--- src/rtl/if_fetch_unit_pkg.sv ---
// Shared processor package: fetch FSM encoding, reset PC, NOP word, PC helper.
package if_fetch_unit_pkg;

  typedef enum logic [1:0] {
    FETCH = 2'd0,
    DRAIN = 2'd1,
    HOLD  = 2'd2
  } fetch_state_e;

  localparam logic [31:0] RESET_PC_DEFAULT  = 32'h0000_0000;
  localparam logic [31:0] NOP_INSTR_DEFAULT = 32'h0000_0000;

  // Sequential successor of a fetch address; wraps modulo 2^32 with no flag.
  function automatic logic [31:0] pc_inc(input logic [31:0] pc);
    return pc + 32'd4;
  endfunction

endpackage

--- src/rtl/if_fetch_unit.sv ---
// Instruction fetch unit: one outstanding imem request, zero-bubble streaming,
// a hold buffer for downstream freeze and a redirect register that lets a
// branch wait for an in-flight request to drain before refetching.
module if_fetch_unit
  import if_fetch_unit_pkg::*;
#(
  parameter logic [31:0] RESET_PC  = RESET_PC_DEFAULT,
  parameter logic [31:0] NOP_INSTR = NOP_INSTR_DEFAULT
) (
  input  logic        clk,
  input  logic        rst,
  input  logic        freeze,
  input  logic        branch_taken,
  input  logic [31:0] branch_addr,
  output logic        imem_req,
  output logic [31:0] imem_addr,
  input  logic        imem_ready,
  input  logic [31:0] imem_rdata,
  output logic [31:0] PC_out,
  output logic [31:0] Instruction_out,
  output logic        valid_out
);

  fetch_state_e state_q, state_d;
  logic [31:0]  pc_q, pc_d;
  logic [31:0]  redirect_q, redirect_d;
  logic [31:0]  hold_pc_q, hold_pc_d;
  logic [31:0]  hold_instr_q, hold_instr_d;
  logic [31:0]  pc_plus4;

  assign pc_plus4 = pc_inc(pc_q);

  // State and datapath registers; reset acts immediately, even mid-request.
  always_ff @(posedge clk or posedge rst) begin
    if (rst) begin
      state_q      <= FETCH;
      pc_q         <= RESET_PC;
      redirect_q   <= 32'h0;
      hold_pc_q    <= 32'h0;
      hold_instr_q <= 32'h0;
    end else begin
      state_q      <= state_d;
      pc_q         <= pc_d;
      redirect_q   <= redirect_d;
      hold_pc_q    <= hold_pc_d;
      hold_instr_q <= hold_instr_d;
    end
  end

  // Next-state and output decode. A branch always suppresses valid_out and
  // beats freeze; an outstanding request is never abandoned (DRAIN).
  always_comb begin
    state_d         = state_q;
    pc_d            = pc_q;
    redirect_d      = redirect_q;
    hold_pc_d       = hold_pc_q;
    hold_instr_d    = hold_instr_q;
    imem_req        = 1'b0;
    imem_addr       = pc_q;
    valid_out       = 1'b0;
    PC_out          = 32'h0;
    Instruction_out = NOP_INSTR;

    case (state_q)
      FETCH: begin
        imem_req = 1'b1;
        if (imem_ready) begin
          if (branch_taken) begin
            // Returned word is on the wrong path: drop it and refetch.
            pc_d = branch_addr;
          end else begin
            valid_out       = 1'b1;
            PC_out          = pc_plus4;
            Instruction_out = imem_rdata;
            if (freeze) begin
              // Consumer stalled: park the word; pc advances on release.
              hold_pc_d    = pc_plus4;
              hold_instr_d = imem_rdata;
              state_d      = HOLD;
            end else begin
              pc_d = pc_plus4;
            end
          end
        end else if (branch_taken) begin
          redirect_d = branch_addr;
          state_d    = DRAIN;
        end
      end

      DRAIN: begin
        // Keep the old address up until memory answers, then discard it.
        imem_req = 1'b1;
        if (branch_taken) redirect_d = branch_addr;
        if (imem_ready) begin
          pc_d    = branch_taken ? branch_addr : redirect_q;
          state_d = FETCH;
        end
      end

      HOLD: begin
        if (branch_taken) begin
          pc_d    = branch_addr;
          state_d = FETCH;
        end else begin
          valid_out       = 1'b1;
          PC_out          = hold_pc_q;
          Instruction_out = hold_instr_q;
          if (!freeze) begin
            pc_d    = pc_plus4;
            state_d = FETCH;
          end
        end
      end

      default: state_d = FETCH;
    endcase

    // Outputs read as idle for the whole time reset is held.
    if (rst) begin
      imem_req        = 1'b0;
      valid_out       = 1'b0;
      PC_out          = 32'h0;
      Instruction_out = NOP_INSTR;
    end
  end

endmodule

--- config.mk ---
export PLATFORM = asap7
export DESIGN_NAME = if_fetch_unit
export DESIGN_NICKNAME = d
export VERILOG_FILES = /design/src/rtl/if_fetch_unit_pkg.sv /design/src/rtl/if_fetch_unit.sv
export SDC_FILE = /design/constraint.sdc
export NUM_CORES = 1
export LEC_CHECK = 0
export ABC_CLOCK_PERIOD_IN_PS = 320
export BUFFER_PORTS_ARGS = -buffer_cell BUFx2_ASAP7_75t_R
export CORE_UTILIZATION = 40
export CORNER = BC
export CTS_CLUSTER_DIAMETER = 5
export DETAILED_ROUTE_END_ITERATION = 12
export MAX_ROUTING_LAYER = M5
export PLACE_DENSITY = 0.59
export SLEW_MARGIN = 0
export SYNTH_ARGS = -nofsm -noshare
export SYNTH_HDL_FRONTEND = slang
export SYNTH_SLANG_ARGS = --single-unit
--- constraint.sdc ---
# times in ps, capacitances in fF
create_clock -name clk -period 320 [get_ports clk]
set_input_delay 48 -clock clk [delete_from_list [all_inputs] [get_ports clk]]
set_output_delay 48 -clock clk [all_outputs]
set_load 1 [all_outputs]
======== Word level (Yosys, flattened, before mapping) ========
Cells that the tools add are included.
operators by class
  mux-type cells .......................... 32
  bitwise gates (word level) .............. 1
  add/subtract/negate cells ............... 1
  eq/ne operators ......................... 9
  reductions and logical operators ........ 8
operators by type and width
  cell                     number
  $mux W32                 14
  $pmux W32 S2             3
  $pmux W32 S3             1
  $add A32 B3 Y32 const B  1
  $mux W2                  7
  $ne A3 B3 Y1 const B     4
  $ne A2 B2 Y1 const B     3
  $pmux W2 S3              1
  $mux W1                  5
  $reduce_and A5 Y1        1
  $reduce_and A4 Y1        1
  $reduce_and A3 Y1        1
  $reduce_bool A3 Y1       1
  $eq A2 B1 Y1 const B     1
  $eq A2 B2 Y1 const B     1
  $logic_not A2 Y1         1
  $pmux W1 S2              1
  $reduce_and A2 Y1        1
  $reduce_bool A2 Y1       1
  $reduce_or A2 Y1         1
  $not A1 Y1               1
storage, ports and cells
  output and inout bits ................... 98
  register bits ........................... 130

======== Longest topological paths before layout ========
Gate-level depths: netlist of run 1.
  word-level depth ........................ 5
  mapped depth ............................ 8

======== Worst setup path after synthesis of run 1 ========
OpenSTA, ideal clock, no wires.
  path type ............................... in2out
  from .................................... in rst
  to ...................................... out PC_out[8]
  data arrival time ....................... 256.3 ps
  stages on the path ...................... 3
  buffers on the path ..................... 1
  slack ................................... 15.7 ps
  path through ............................ INVx1 BUFx2 OA21x2
between the ends
  longest elaborated chain between the ends .. 1
ends and longest elaborated chain
  element             line                  source
  start: declaration  if_fetch_unit.sv:11   input logic rst,
  $mux W32            if_fetch_unit.sv:119  if (rst) begin
  end: declaration    if_fetch_unit.sv:19   output logic [31:0] PC_out,
Every way passes these cells.

======== Worst setup path in the final report of run 1 ========
  from .................................... reg pc_q[5] (netlist: imem_addr[5])
  to ...................................... out PC_out[19]
between the ends
  longest elaborated chain between the ends .. 5
ends and longest elaborated chain
  element                   line                     source
  start: declaration        if_fetch_unit.sv:25      logic [31:0] pc_q, pc_d;
  start signal: assignment  if_fetch_unit.sv:43      pc_q <= pc_d;
  $add A32 B3 Y32           if_fetch_unit_pkg.sv:15  return pc + 32'd4;
  $mux W32                  if_fetch_unit.sv:68      if (branch_taken) begin
  $mux W32                  if_fetch_unit.sv:67      if (imem_ready) begin
  $pmux W32 S2              if_fetch_unit.sv:64      case (state_q)
  $mux W32                  if_fetch_unit.sv:119
Every way passes these cells.

==> run_results.csv, run 1 <==
group,metric,value,unit
yosys,ys_async_sr_fraction,100,%
timing,layout_min_cycle_time,344,ps
hold_path,worstHoldPathCells,2,
timing,maxSlewViolCount,0,
routing,first_pass_iters,4,
routing,vias,9616,
worst_setup_path,worst-setup-path-type,"register to primary output",
grt,grt_pass1_vias,8405,
yosys,synth_area,120,um^2
grt,overflow,0,
yosys,synth_commonest_cells,"DFFASRHQNx1 (130), INVx1 (101), OA21x2 (82), AND2x2 (77), BUFx2 (75)",
yosys,synth_flop_cell,"DFFASRHQNx1",
routing,vias_per_cell,7.15,
clock_tree,ctsRootBufferMaster,"BUFx4",
worst_setup_path,worstSetupEndpointType,"primary output",
finish,layout.cells.non_filler,1345,
run_status,violations,"negative setup slack",
hold_path,hold_class,"input pin to register",
grt,grt_max_degree,65,
yosys,yosysSeqAreaShare,41.1,%
routing,wl_per_cell,2.23,um
clock_tree,clk_pin_slew,12,ps
yosys,synth_cells,904,
yosys,ys_ff_latch,130,
yosys,yosysTopAreaCell,"DFFASRHQNx1",
worst_setup_path,reg2reg_depth,6,
grt,grt_usage,12.6,%
routing,wirelength,3000,um
place,dp_cells,1283,
yosys,synth_most_common_cell,"DFFASRHQNx1",
worst_setup_path,slowest_delay,44,ps
routing,route.detailed.drc,0,
worst_setup_path,path_buf_inv,2,
yosys,yosysWarnings,1,
clock_tree,clk_path_buf_depth,2,
die,initial_utilization,40.8,%
finish,area_growth_syn_to_layout,23.1,%
yosys,synth_top_area_share,41.1,%
timing,hold_violations,0,
die,die_y,19.3,um
run_status,outcome,"finished with violations",
timing,finClkSkew,4.73,ps
clock_tree,numCtsBuffers,17,
timing,tightest_slew,213,ps
power_and_ir_drop,vdd.ir_drop.worst,0.00457,V
yosys,synth_cell_types,33,
place,port_buffers,166,
die,ios,167,
timing,slew_headroom,33.6,%
timing,setup_viol,22,
place,routabilityCongestion,0.615,
power_and_ir_drop,p_leak,81.0,nW
run,maxCapViolCount,0,
clock_tree,worstSkewPairLatency,63,ps
yosys,syn-mean-instance-area,0.133,um^2
timing,rsz0062_at_grt,"yes",
routing,postRouteAntennaNets,0,
worst_setup_path,required,272,ps
finish,antenna_cells,0,
timing,fin_crit_sh,108,%
finish,nets,1276,
timing,max_freq,2900,MHz
worst_setup_path,critPathTopFamily,"simple AND/OR/NAND/NOR gates",
die,die_w,19.3,um
routing,drt_iter0_markers,272,
timing,worst_slack,-24.3,ps
yosys,yosys-top-cells-area,"DFFASRHQNx1 (41%), OA21x2 (7.0%), AO32x1 (5.6%)",
die,dieArea,373,um^2
worst_setup_path,path_max_fanout,6,
worst_setup_path,worstPathArrival,296,ps
place,hpwl,2110,um
worst_setup_path,cpMaxStageDelayCell,"OR4x2",
clock_tree,h-tree-depth,4,
die,placementRows,63,
worst_setup_path,path_depth,7,
die,core_area,294,um^2
clock_tree,cts.sinks,130,
power_and_ir_drop,p_per_area,15200,nW/um^2
worst_setup_path,cp-start-kind,"register",
finish,drive_above_1_share,41.3,%
clock_tree,tritoncts,"built",
timing,fin_tns_setup,-342,ps
grt,grt_pass1_wl,4580,um
worst_setup_path,critical_path.cell_chain,"OR5x1 > OR4x2 > BUFx6f > OR3x1 > XNOR2x2 > AO32x1 > BUFx3",
==> worst reg2reg max path, stage by stage, from the launching register on <==
cell and delay (ps):
DFFASRHQNx1 63, AND4x1 22, BUFx6f 21, NAND2x1 45
BUFx3 44, AND2x2 40, AO31x2 18
==> power by group <==
| part | internal, mW | switching (mW) |
|---|---|---|
| Sequential | 0.742 | 0.107 |
| Combinational | 0.383 | 0.357 |
| Clock | 0.383 | 0.272 |
| Total | 1.51 | 0.736 |
==> area by class of cell <==
type / count / area [um^2]
inverter: 101 / 4.45
timing repair buffer: 232 / 18.7
clock inverter: 10 / 0.889
tap: 126 / 3.67
sequential: 130 / 49.3
clock buffer: 21 / 4.18
fill: 1647 / 146
multi-input combinational: 595 / 60.8
tie: 130 / 5.69
==> flip-flops by register name, summed over array words and instances, names as in the netlist <==
name          flops
hold_pc_q        32
imem_addr        32
hold_instr_q     32
state_q           2
redirect_q       32
==> final timing paths <==
| check | from | endpoint | slack (ps) |
|---|---|---|---|
| max | imem_addr[5] | PC_out[19] | -24 |
| min | branch_addr[1] | redirect_q[1] | 2 |
| max reg2reg | state_q[1] | hold_pc_q[28] | 55 |
| min reg2reg | hold_pc_q[6] | hold_pc_q[6] | 40 |
| max in group asynchronous | rst | redirect_q[16] | 231 |
| min in group asynchronous | rst | hold_pc_q[8] | 5 |
==> placed cells by master, fill, tap and decap left out, types with 12 or more instances in the layout <==
cell type      n
OAI22x1       12
INVx1        100
TIEHIx1      130
OR4x1         21
BUFx2        147
BUFx3         75
OR2x2         42
OR3x1         22
NAND2x1       57
AND3x1        13
XNOR2x2       17
AND2x2        76
DFFASRHQNx1  130
OA21x2        82
AO32x1        58
BUFx10        16
NOR2x1        41
AO21x1        73
AO22x1        20
OAI21x1       17
==> per-stage QoR <==
stage                     total power [mW]  util [%]  hold WS [ps]  setup slack [ps]  area (um^2)
after global placement                1.58      47.3          39.3              27.2          139
final                                 2.25      50.3          2.36             -24.3          148
after detailed placement              1.58      47.3          40.2              26.2          139
after CTS                             2.25      49.9         0.112             -26.5          147
after global routing                  2.32      50.3         0.277             -32.0          148
after floorplan                       1.42         -          37.9              15.7          126
==> cell families (layout without fill, tap and decap cells) <==
family / Yosys count / after routing / synth area share (%)
AND/OR/NAND/NOR: 290 / 291 / 21.7
flip-flops: 130 / 130 / 41.1
other: 1 / 130 / 0.0364
XOR/XNOR: 21 / 21 / 2.84
buffers and inverters: 179 / 364 / 8.55
AO/OA/AOI/OAI: 283 / 283 / 25.8
==> per-layer routing <==
| metal | share of wire (%) | vias to the layer above | routed length [um] | GRT usage, % |
|---|---|---|---|---|
| M1 | - | 3570 | - | - |
| M5 | 3.1 | 0 | 92 | 2.53 |
| M7 | 0 | - | 0 | - |
| M6 | 0 | 0 | 0 | - |
| M2 | 43 | 5306 | 1300 | 25.8 |
| M4 | 9.5 | 99 | 285 | 2.31 |
| M3 | 44 | 641 | 1330 | 17.1 |
==> timing repair <==
action                     in CTS  in global routing
pin swaps                      26                 10
hold buffers                    1                  1
cloned                          1                  0
setup endpoints to repair      21                 24
hold endpoints to repair        1                  1
resized for setup              32                  5
setup buffers                  20                  8
Note: power is estimated with default switching activity, not from simulation.
==> inputs of run 2 (changes only) <==
--- a/config.mk
+++ b/config.mk
@@ -13,6 +13,7 @@
 export DETAILED_ROUTE_END_ITERATION = 12
 export MAX_ROUTING_LAYER = M5
 export PLACE_DENSITY = 0.59
+export RECOVER_POWER = 100
 export SLEW_MARGIN = 0
 export SYNTH_ARGS = -nofsm -noshare
 export SYNTH_HDL_FRONTEND = slang
==> run 2 against run 1 <==
Highest routed layer unchanged. The run still ends with negative setup slack unresolved. Maximum frequency rose by 0.66%. Largest power group unchanged. Worst hold slack about the same. Worst setup slack improved by 2.3 ps. First-iteration DRC count is 8.1% higher. Non-clock buffer count unchanged.
==> run_results.csv, run 2 (synthesis gave the netlist of run 1 again) <==
group,metric,value,unit
power_and_ir_drop,p_per_area,15200,nW/um^2
power_and_ir_drop,p_seq_share,37.9,%
routing,drt_iter0_markers,294,
worst_setup_path,worstPathArrival,294,ps
place,hpwl,2110,um
routing,first_pass_iters,4,
clock_tree,clk_pin_slew,12,ps
routing,wirelength,3000,um
worst_setup_path,startpoint,"imem_addr[2]",
worst_setup_path,path_buf_inv,2,
run,maxCapViolCount,0,
worst_setup_path,regToRegEndpoint,"redirect_q[24]",
finish,area_growth_syn_to_layout,22.7,%
finish,final_common_cell,"BUFx2",
finish,finalInstanceArea,147,um^2
routing,postRouteAntennaNets,0,
worst_setup_path,cpMaxStageDelayCell,"OR4x2",
timing,max_freq,2920,MHz
grt,grt_max_degree,65,
finish,antenna_cells,0,
timing,layout_min_cycle_time,342,ps
power_and_ir_drop,vdd.ir_drop.worst,0.00457,V
place,port_buffers,166,
worst_setup_path,critPathTopFamily,"simple AND/OR/NAND/NOR gates",
die,ios,167,
timing,maxSlewViolCount,0,
worst_setup_path,worst-setup-path-type,"register to primary output",
die,core_area,294,um^2
routing,wl_per_cell,2.23,um
timing,rsz0062_at_grt,"yes",
power_and_ir_drop,p_sw_share,32.8,%
worst_setup_path,path_max_fanout,6,
clock_tree,cts.sinks,130,
worst_setup_path,critical_path.cell_chain,"OR5x1 > OR4x2 > BUFx6f > OR3x1 > XNOR2x2 > AO32x1 > BUFx3",
run_status,violations,"negative setup slack",
timing,finClkSkew,4.54,ps
clock_tree,tritoncts,"built",
grt,grt_pass1_wl,4580,um
finish,drive_above_1_share,41.3,%
die,die_w,19.3,um
power_and_ir_drop,combPwrFrac,32.8,%
power_and_ir_drop,switching_power,0.735,mW
worst_setup_path,required,272,ps
finish,post-route-util,50.1,%
place,placed_area,139,um^2
clock_tree,worstSkewPairLatency,63,ps
power_and_ir_drop,clock_power_share,29.3,%
timing,whs,2.33,ps
routing,vias,9649,
clock_tree,ctsRootBufferMaster,"BUFx4",
power_and_ir_drop,total_power,2.24,mW
die,dieArea,373,um^2
routing,vias_per_cell,7.17,
grt,overflow,0,
place,routabilityCongestion,0.615,
finish,nets,1276,
clock_tree,clk_path_buf_depth,2,
clock_tree,numCtsBuffers,17,
worst_setup_path,slowest_delay,44,ps
power_and_ir_drop,p_leak,80.4,nW
timing,fin_crit_sh,107,%
timing,hold_violations,0,
worst_setup_path,rr_startpoint,"state_q[1]",
timing,slew_headroom,35.3,%
hold_path,hold_class,"input pin to register",
routing,route.detailed.drc,0,
power_and_ir_drop,power_report.internal_total,1.50,mW
worst_setup_path,cp-start-kind,"register",
worst_setup_path,reg2reg_depth,5,
grt,grt_pass1_vias,8405,
finish,layout.cells.non_filler,1345,
timing,worst_slack,-22.0,ps
place,dp_cells,1283,
clock_tree,h-tree-depth,4,
worst_setup_path,reg2reg_slack,45,ps
hold_path,worstHoldPathCells,2,
die,initial_utilization,40.8,%
timing,tightest_slew,207,ps
grt,grt_usage,12.6,%
die,die_y,19.3,um
timing,setup_viol,22,
worst_setup_path,path_depth,7,
run_status,outcome,"finished with violations",
finish,final_cell_mix,"BUFx2 (164), DFFASRHQNx1 (130), TIEHIx1 (130)",
worst_setup_path,crit_path_end,"PC_out[19]",
worst_setup_path,worstSetupEndpointType,"primary output",
die,placementRows,63,
run 2: worst min-delay path by stage:
stage	startpoint	to	slack [ps]
2_1_floorplan	hold_pc_q[6]	hold_pc_q[6]	38
3_3_place_gp	hold_pc_q[6]	hold_pc_q[6]	39
3_5_place_dp	hold_pc_q[6]	hold_pc_q[6]	40
4_1_cts	branch_addr[2]	redirect_q[2]	0.1
5_1_grt	branch_addr[1]	redirect_q[1]	0.3
6_report	branch_addr[1]	redirect_q[1]	2
run 2: stage by stage:
step | setup slack (ps) | setup TNS (ps)
2_1_floorplan | 15.7 | 0
3_3_place_gp | 27.2 | 0
3_5_place_dp | 26.2 | 0
4_1_cts | -26.5 | -365
5_1_grt | -31.6 | -498
6_report | -22.0 | -312
run 2: area by class of cell:
type	instances	area, um^2
Clock inverter	10	0.889
Tap cell	126	3.67
Fill cell	1656	147
Clock buffer	21	4.18
Tie cell	130	5.69
Sequential cell	130	49.3
Inverter	101	4.45
Timing Repair Buffer	232	18.3
Multi-Input combinational cell	595	60.8
run 2: power by group through the flow:
stage                     Sequential, mW  Combinational, mW  Clock (mW)
after CTS                          0.849              0.733       0.663
after global placement             0.857              0.722           0
after detailed placement           0.859              0.721           0
after floorplan                    0.851              0.572           0
final                              0.849              0.734       0.656
after global routing               0.857              0.770       0.683
run 2: per-layer routing:
metal  vias up  track usage [%]  wire (um)
M1        3570                -          -
M2        5316             25.8       1290
M3         666             17.1       1330
M4          97             2.31        294
M5           0             2.53         90
M6           0                -          0
M7           -                -          0
run 2: timing repair:
item / CTS / global route
pin swaps: 26 / 10
gates resized for setup: 32 / 5
setup endpoints to repair: 21 / 24
hold buffers: 1 / 1
cloned: 1 / 0
setup buffers: 20 / 8
hold endpoints to repair: 1 / 1
==> inputs of run 3 (changes only) <==
--- a/config.mk
+++ b/config.mk
@@ -6,13 +6,13 @@
 export NUM_CORES = 1
 export LEC_CHECK = 0
 export ABC_CLOCK_PERIOD_IN_PS = 320
-export BUFFER_PORTS_ARGS = -buffer_cell BUFx2_ASAP7_75t_R
 export CORE_UTILIZATION = 40
 export CORNER = BC
 export CTS_CLUSTER_DIAMETER = 5
 export DETAILED_ROUTE_END_ITERATION = 12
+export DONT_BUFFER_PORTS = 1
 export MAX_ROUTING_LAYER = M5
-export PLACE_DENSITY = 0.59
+export PLACE_DENSITY = 0.54
 export RECOVER_POWER = 100
 export SLEW_MARGIN = 0
 export SYNTH_ARGS = -nofsm -noshare
==> run 3 against run 2 <==
Worst hold slack lost 0.19 ps. Critical endpoint is now PC_out[26]. Critical path type unchanged. Clock skew grew 0.72 ps. Sequential power grew 0.6%. The run still ends with negative setup slack unresolved. Sequential share of layout area grew 2.4 points. Via count shrank 5.7%. Combinational power shrank 11%.
==> run_results.csv, run 3 (synthesis gave the netlist of run 1 again) <==
group,metric,value,unit
run,maxCapViolCount,0,
power_and_ir_drop,p_per_area,15900,nW/um^2
place,routabilityCongestion,0.613,
finish,nets,1147,
clock_tree,numCtsBuffers,17,
grt,grt_max_degree,68,
clock_tree,tritoncts,"built",
clock_tree,worstSkewPairLatency,64,ps
power_and_ir_drop,vdd.ir_drop.worst,0.00454,V
clock_tree,clk_pin_slew,12,ps
routing,drt_iter0_markers,235,
timing,fin_crit_sh,106,%
grt,grt_util_m3,16.8,%
clock_tree,cts.sinks,130,
finish,area_growth_syn_to_layout,14.4,%
finish,fillers,1544,
die,core_area,294,um^2
grt,grt_use_m2,24.8,%
grt,grt_usage,12.6,%
place,hpwl,2060,um
timing,setup_viol,16,
die,dieArea,373,um^2
routing,route.detailed.drc,0,
die,die_w,19.3,um
die,die_y,19.3,um
grt,grt_pass1_wl,4520,um
timing,max_freq,2950,MHz
routing,wirelength,3030,um
die,ios,167,
clock_tree,ctsRootBufferMaster,"BUFx4",
grt,grt_pass1_vias,7761,
run_status,outcome,"finished with violations",
routing,vias,9101,
place,pre_cts_ws,29.8,ps
worst_setup_path,reg2reg_depth,6,
worst_setup_path,path_max_fanout,6,
die,placementRows,63,
die,initial_utilization,40.8,%
clock_tree,h-tree-depth,4,
timing,maxSlewViolCount,0,
timing,tightest_slew,149,ps
hold_path,hold_class,"input pin to register",
place,dp_cells,1106,
finish,final_cell_mix,"DFFASRHQNx1 (130), TIEHIx1 (130), INVx1 (99)",
timing,worst_slack,-18.5,ps
finish,antenna_cells,0,
routing,first_pass_iters,4,
power_and_ir_drop,total_power,2.18,mW
worst_setup_path,cp-start-kind,"register",
clock_tree,clk_path_buf_depth,2,
timing,slew_headroom,53.6,%
worst_setup_path,worstSetupEndpointType,"primary output",
finish,post-route-util,46.7,%
power_and_ir_drop,p_leak,71.8,nW
run_status,violations,"negative setup slack",
finish,layout.cells.non_filler,1217,
worst_setup_path,worstPathArrival,291,ps
routing,vias_per_cell,7.48,
worst_setup_path,required,272,ps
place,port_buffers,0,
grt,globalRoutem4Util,3.98,%
routing,postRouteAntennaNets,0,
timing,finClkSkew,5.26,ps
worst_setup_path,worst-setup-path-type,"register to primary output",
grt,overflow,0,
routing,wl_per_cell,2.49,um
finish,drive_above_1_share,34.7,%
timing,hold_violations,0,
hold_path,worstHoldPathCells,2,
timing,rsz0062_at_grt,"yes",
timing,layout_min_cycle_time,339,ps
timing,fin_tns_setup,-154,ps
grt,top_usage_layer,"M2",
==> run 3: cell count changes in the layout (fill, tap and decap cells not counted), moves of 2 or more <==
| cell | previous run | this run |
|---|---|---|
| BUFx6f | 7 | 3 |
| INVx3 | 3 | 5 |
| BUFx3 | 61 | 29 |
| INVx4 | 5 | 3 |
| BUFx2 | 164 | 71 |
==> run 3: final cells by class <==
class	count	area (um^2)	area share, %
inverters	101	4.46	3.25
flip-flops and latches	130	49.3	35.9
repair buffers	103	8.15	5.94
well taps	126	3.67	2.68
multi-input cells	595	60.8	44.3
tie cells	130	5.69	4.14
clock inverters	10	0.860	0.627
clock buffers	22	4.36	3.18
==> run 3: repair_timing <==
item	CTS	global route
cloned	1	0
gates resized for setup	13	0
endpoints found under the hold margin	71	8
pin swaps	21	10
setup buffers	20	8
hold buffers	42	8
setup endpoints to repair	20	20
==> run 3: path summary, 6_finish.rpt <==
check | end | startpoint | slack [ps]
max | PC_out[26] | imem_addr[2] | -19
min | redirect_q[9] | branch_addr[9] | 2
max reg2reg | hold_pc_q[21] | state_q[1] | 39
min reg2reg | hold_pc_q[6] | hold_pc_q[6] | 41
max in group asynchronous | hold_instr_q[5] | rst | 164
min in group asynchronous | hold_pc_q[11] | rst | 3
==> run 3: critical path, stage by stage (launching register included) <==
cell and delay (ps):
DFFASRHQNx1 42, OR5x1 43, BUFx3 18, OR4x2 37, OR4x2 39, XNOR2x1 20, AO32x1 26
==> run 3: report_power, final <==
| group | switching (mW) | internal, mW | total (mW) |
|---|---|---|---|
| combinational | 0.329 | 0.324 | 0.652 |
| clock | 0.278 | 0.398 | 0.676 |
| sequential | 0.111 | 0.743 | 0.854 |
| total | 0.717 | 1.46 | 2.18 |
==> run 3: routing by layer <==
layer  up-vias  wire length [um]
M7           -                 0
M6           0                 0
M5           0               106
M4          93               315
M3         561              1310
M2        5136              1300
M1        3311                 -
==> run 3: metrics by stage <==
stage	hold WS [ps]	area, um^2
4_1_cts	0.0162	137
5_1_grt	0.0121	137
6_report	2.15	137
2_1_floorplan	37.9	126
3_3_place_gp	39.9	126
3_5_place_dp	39.4	126
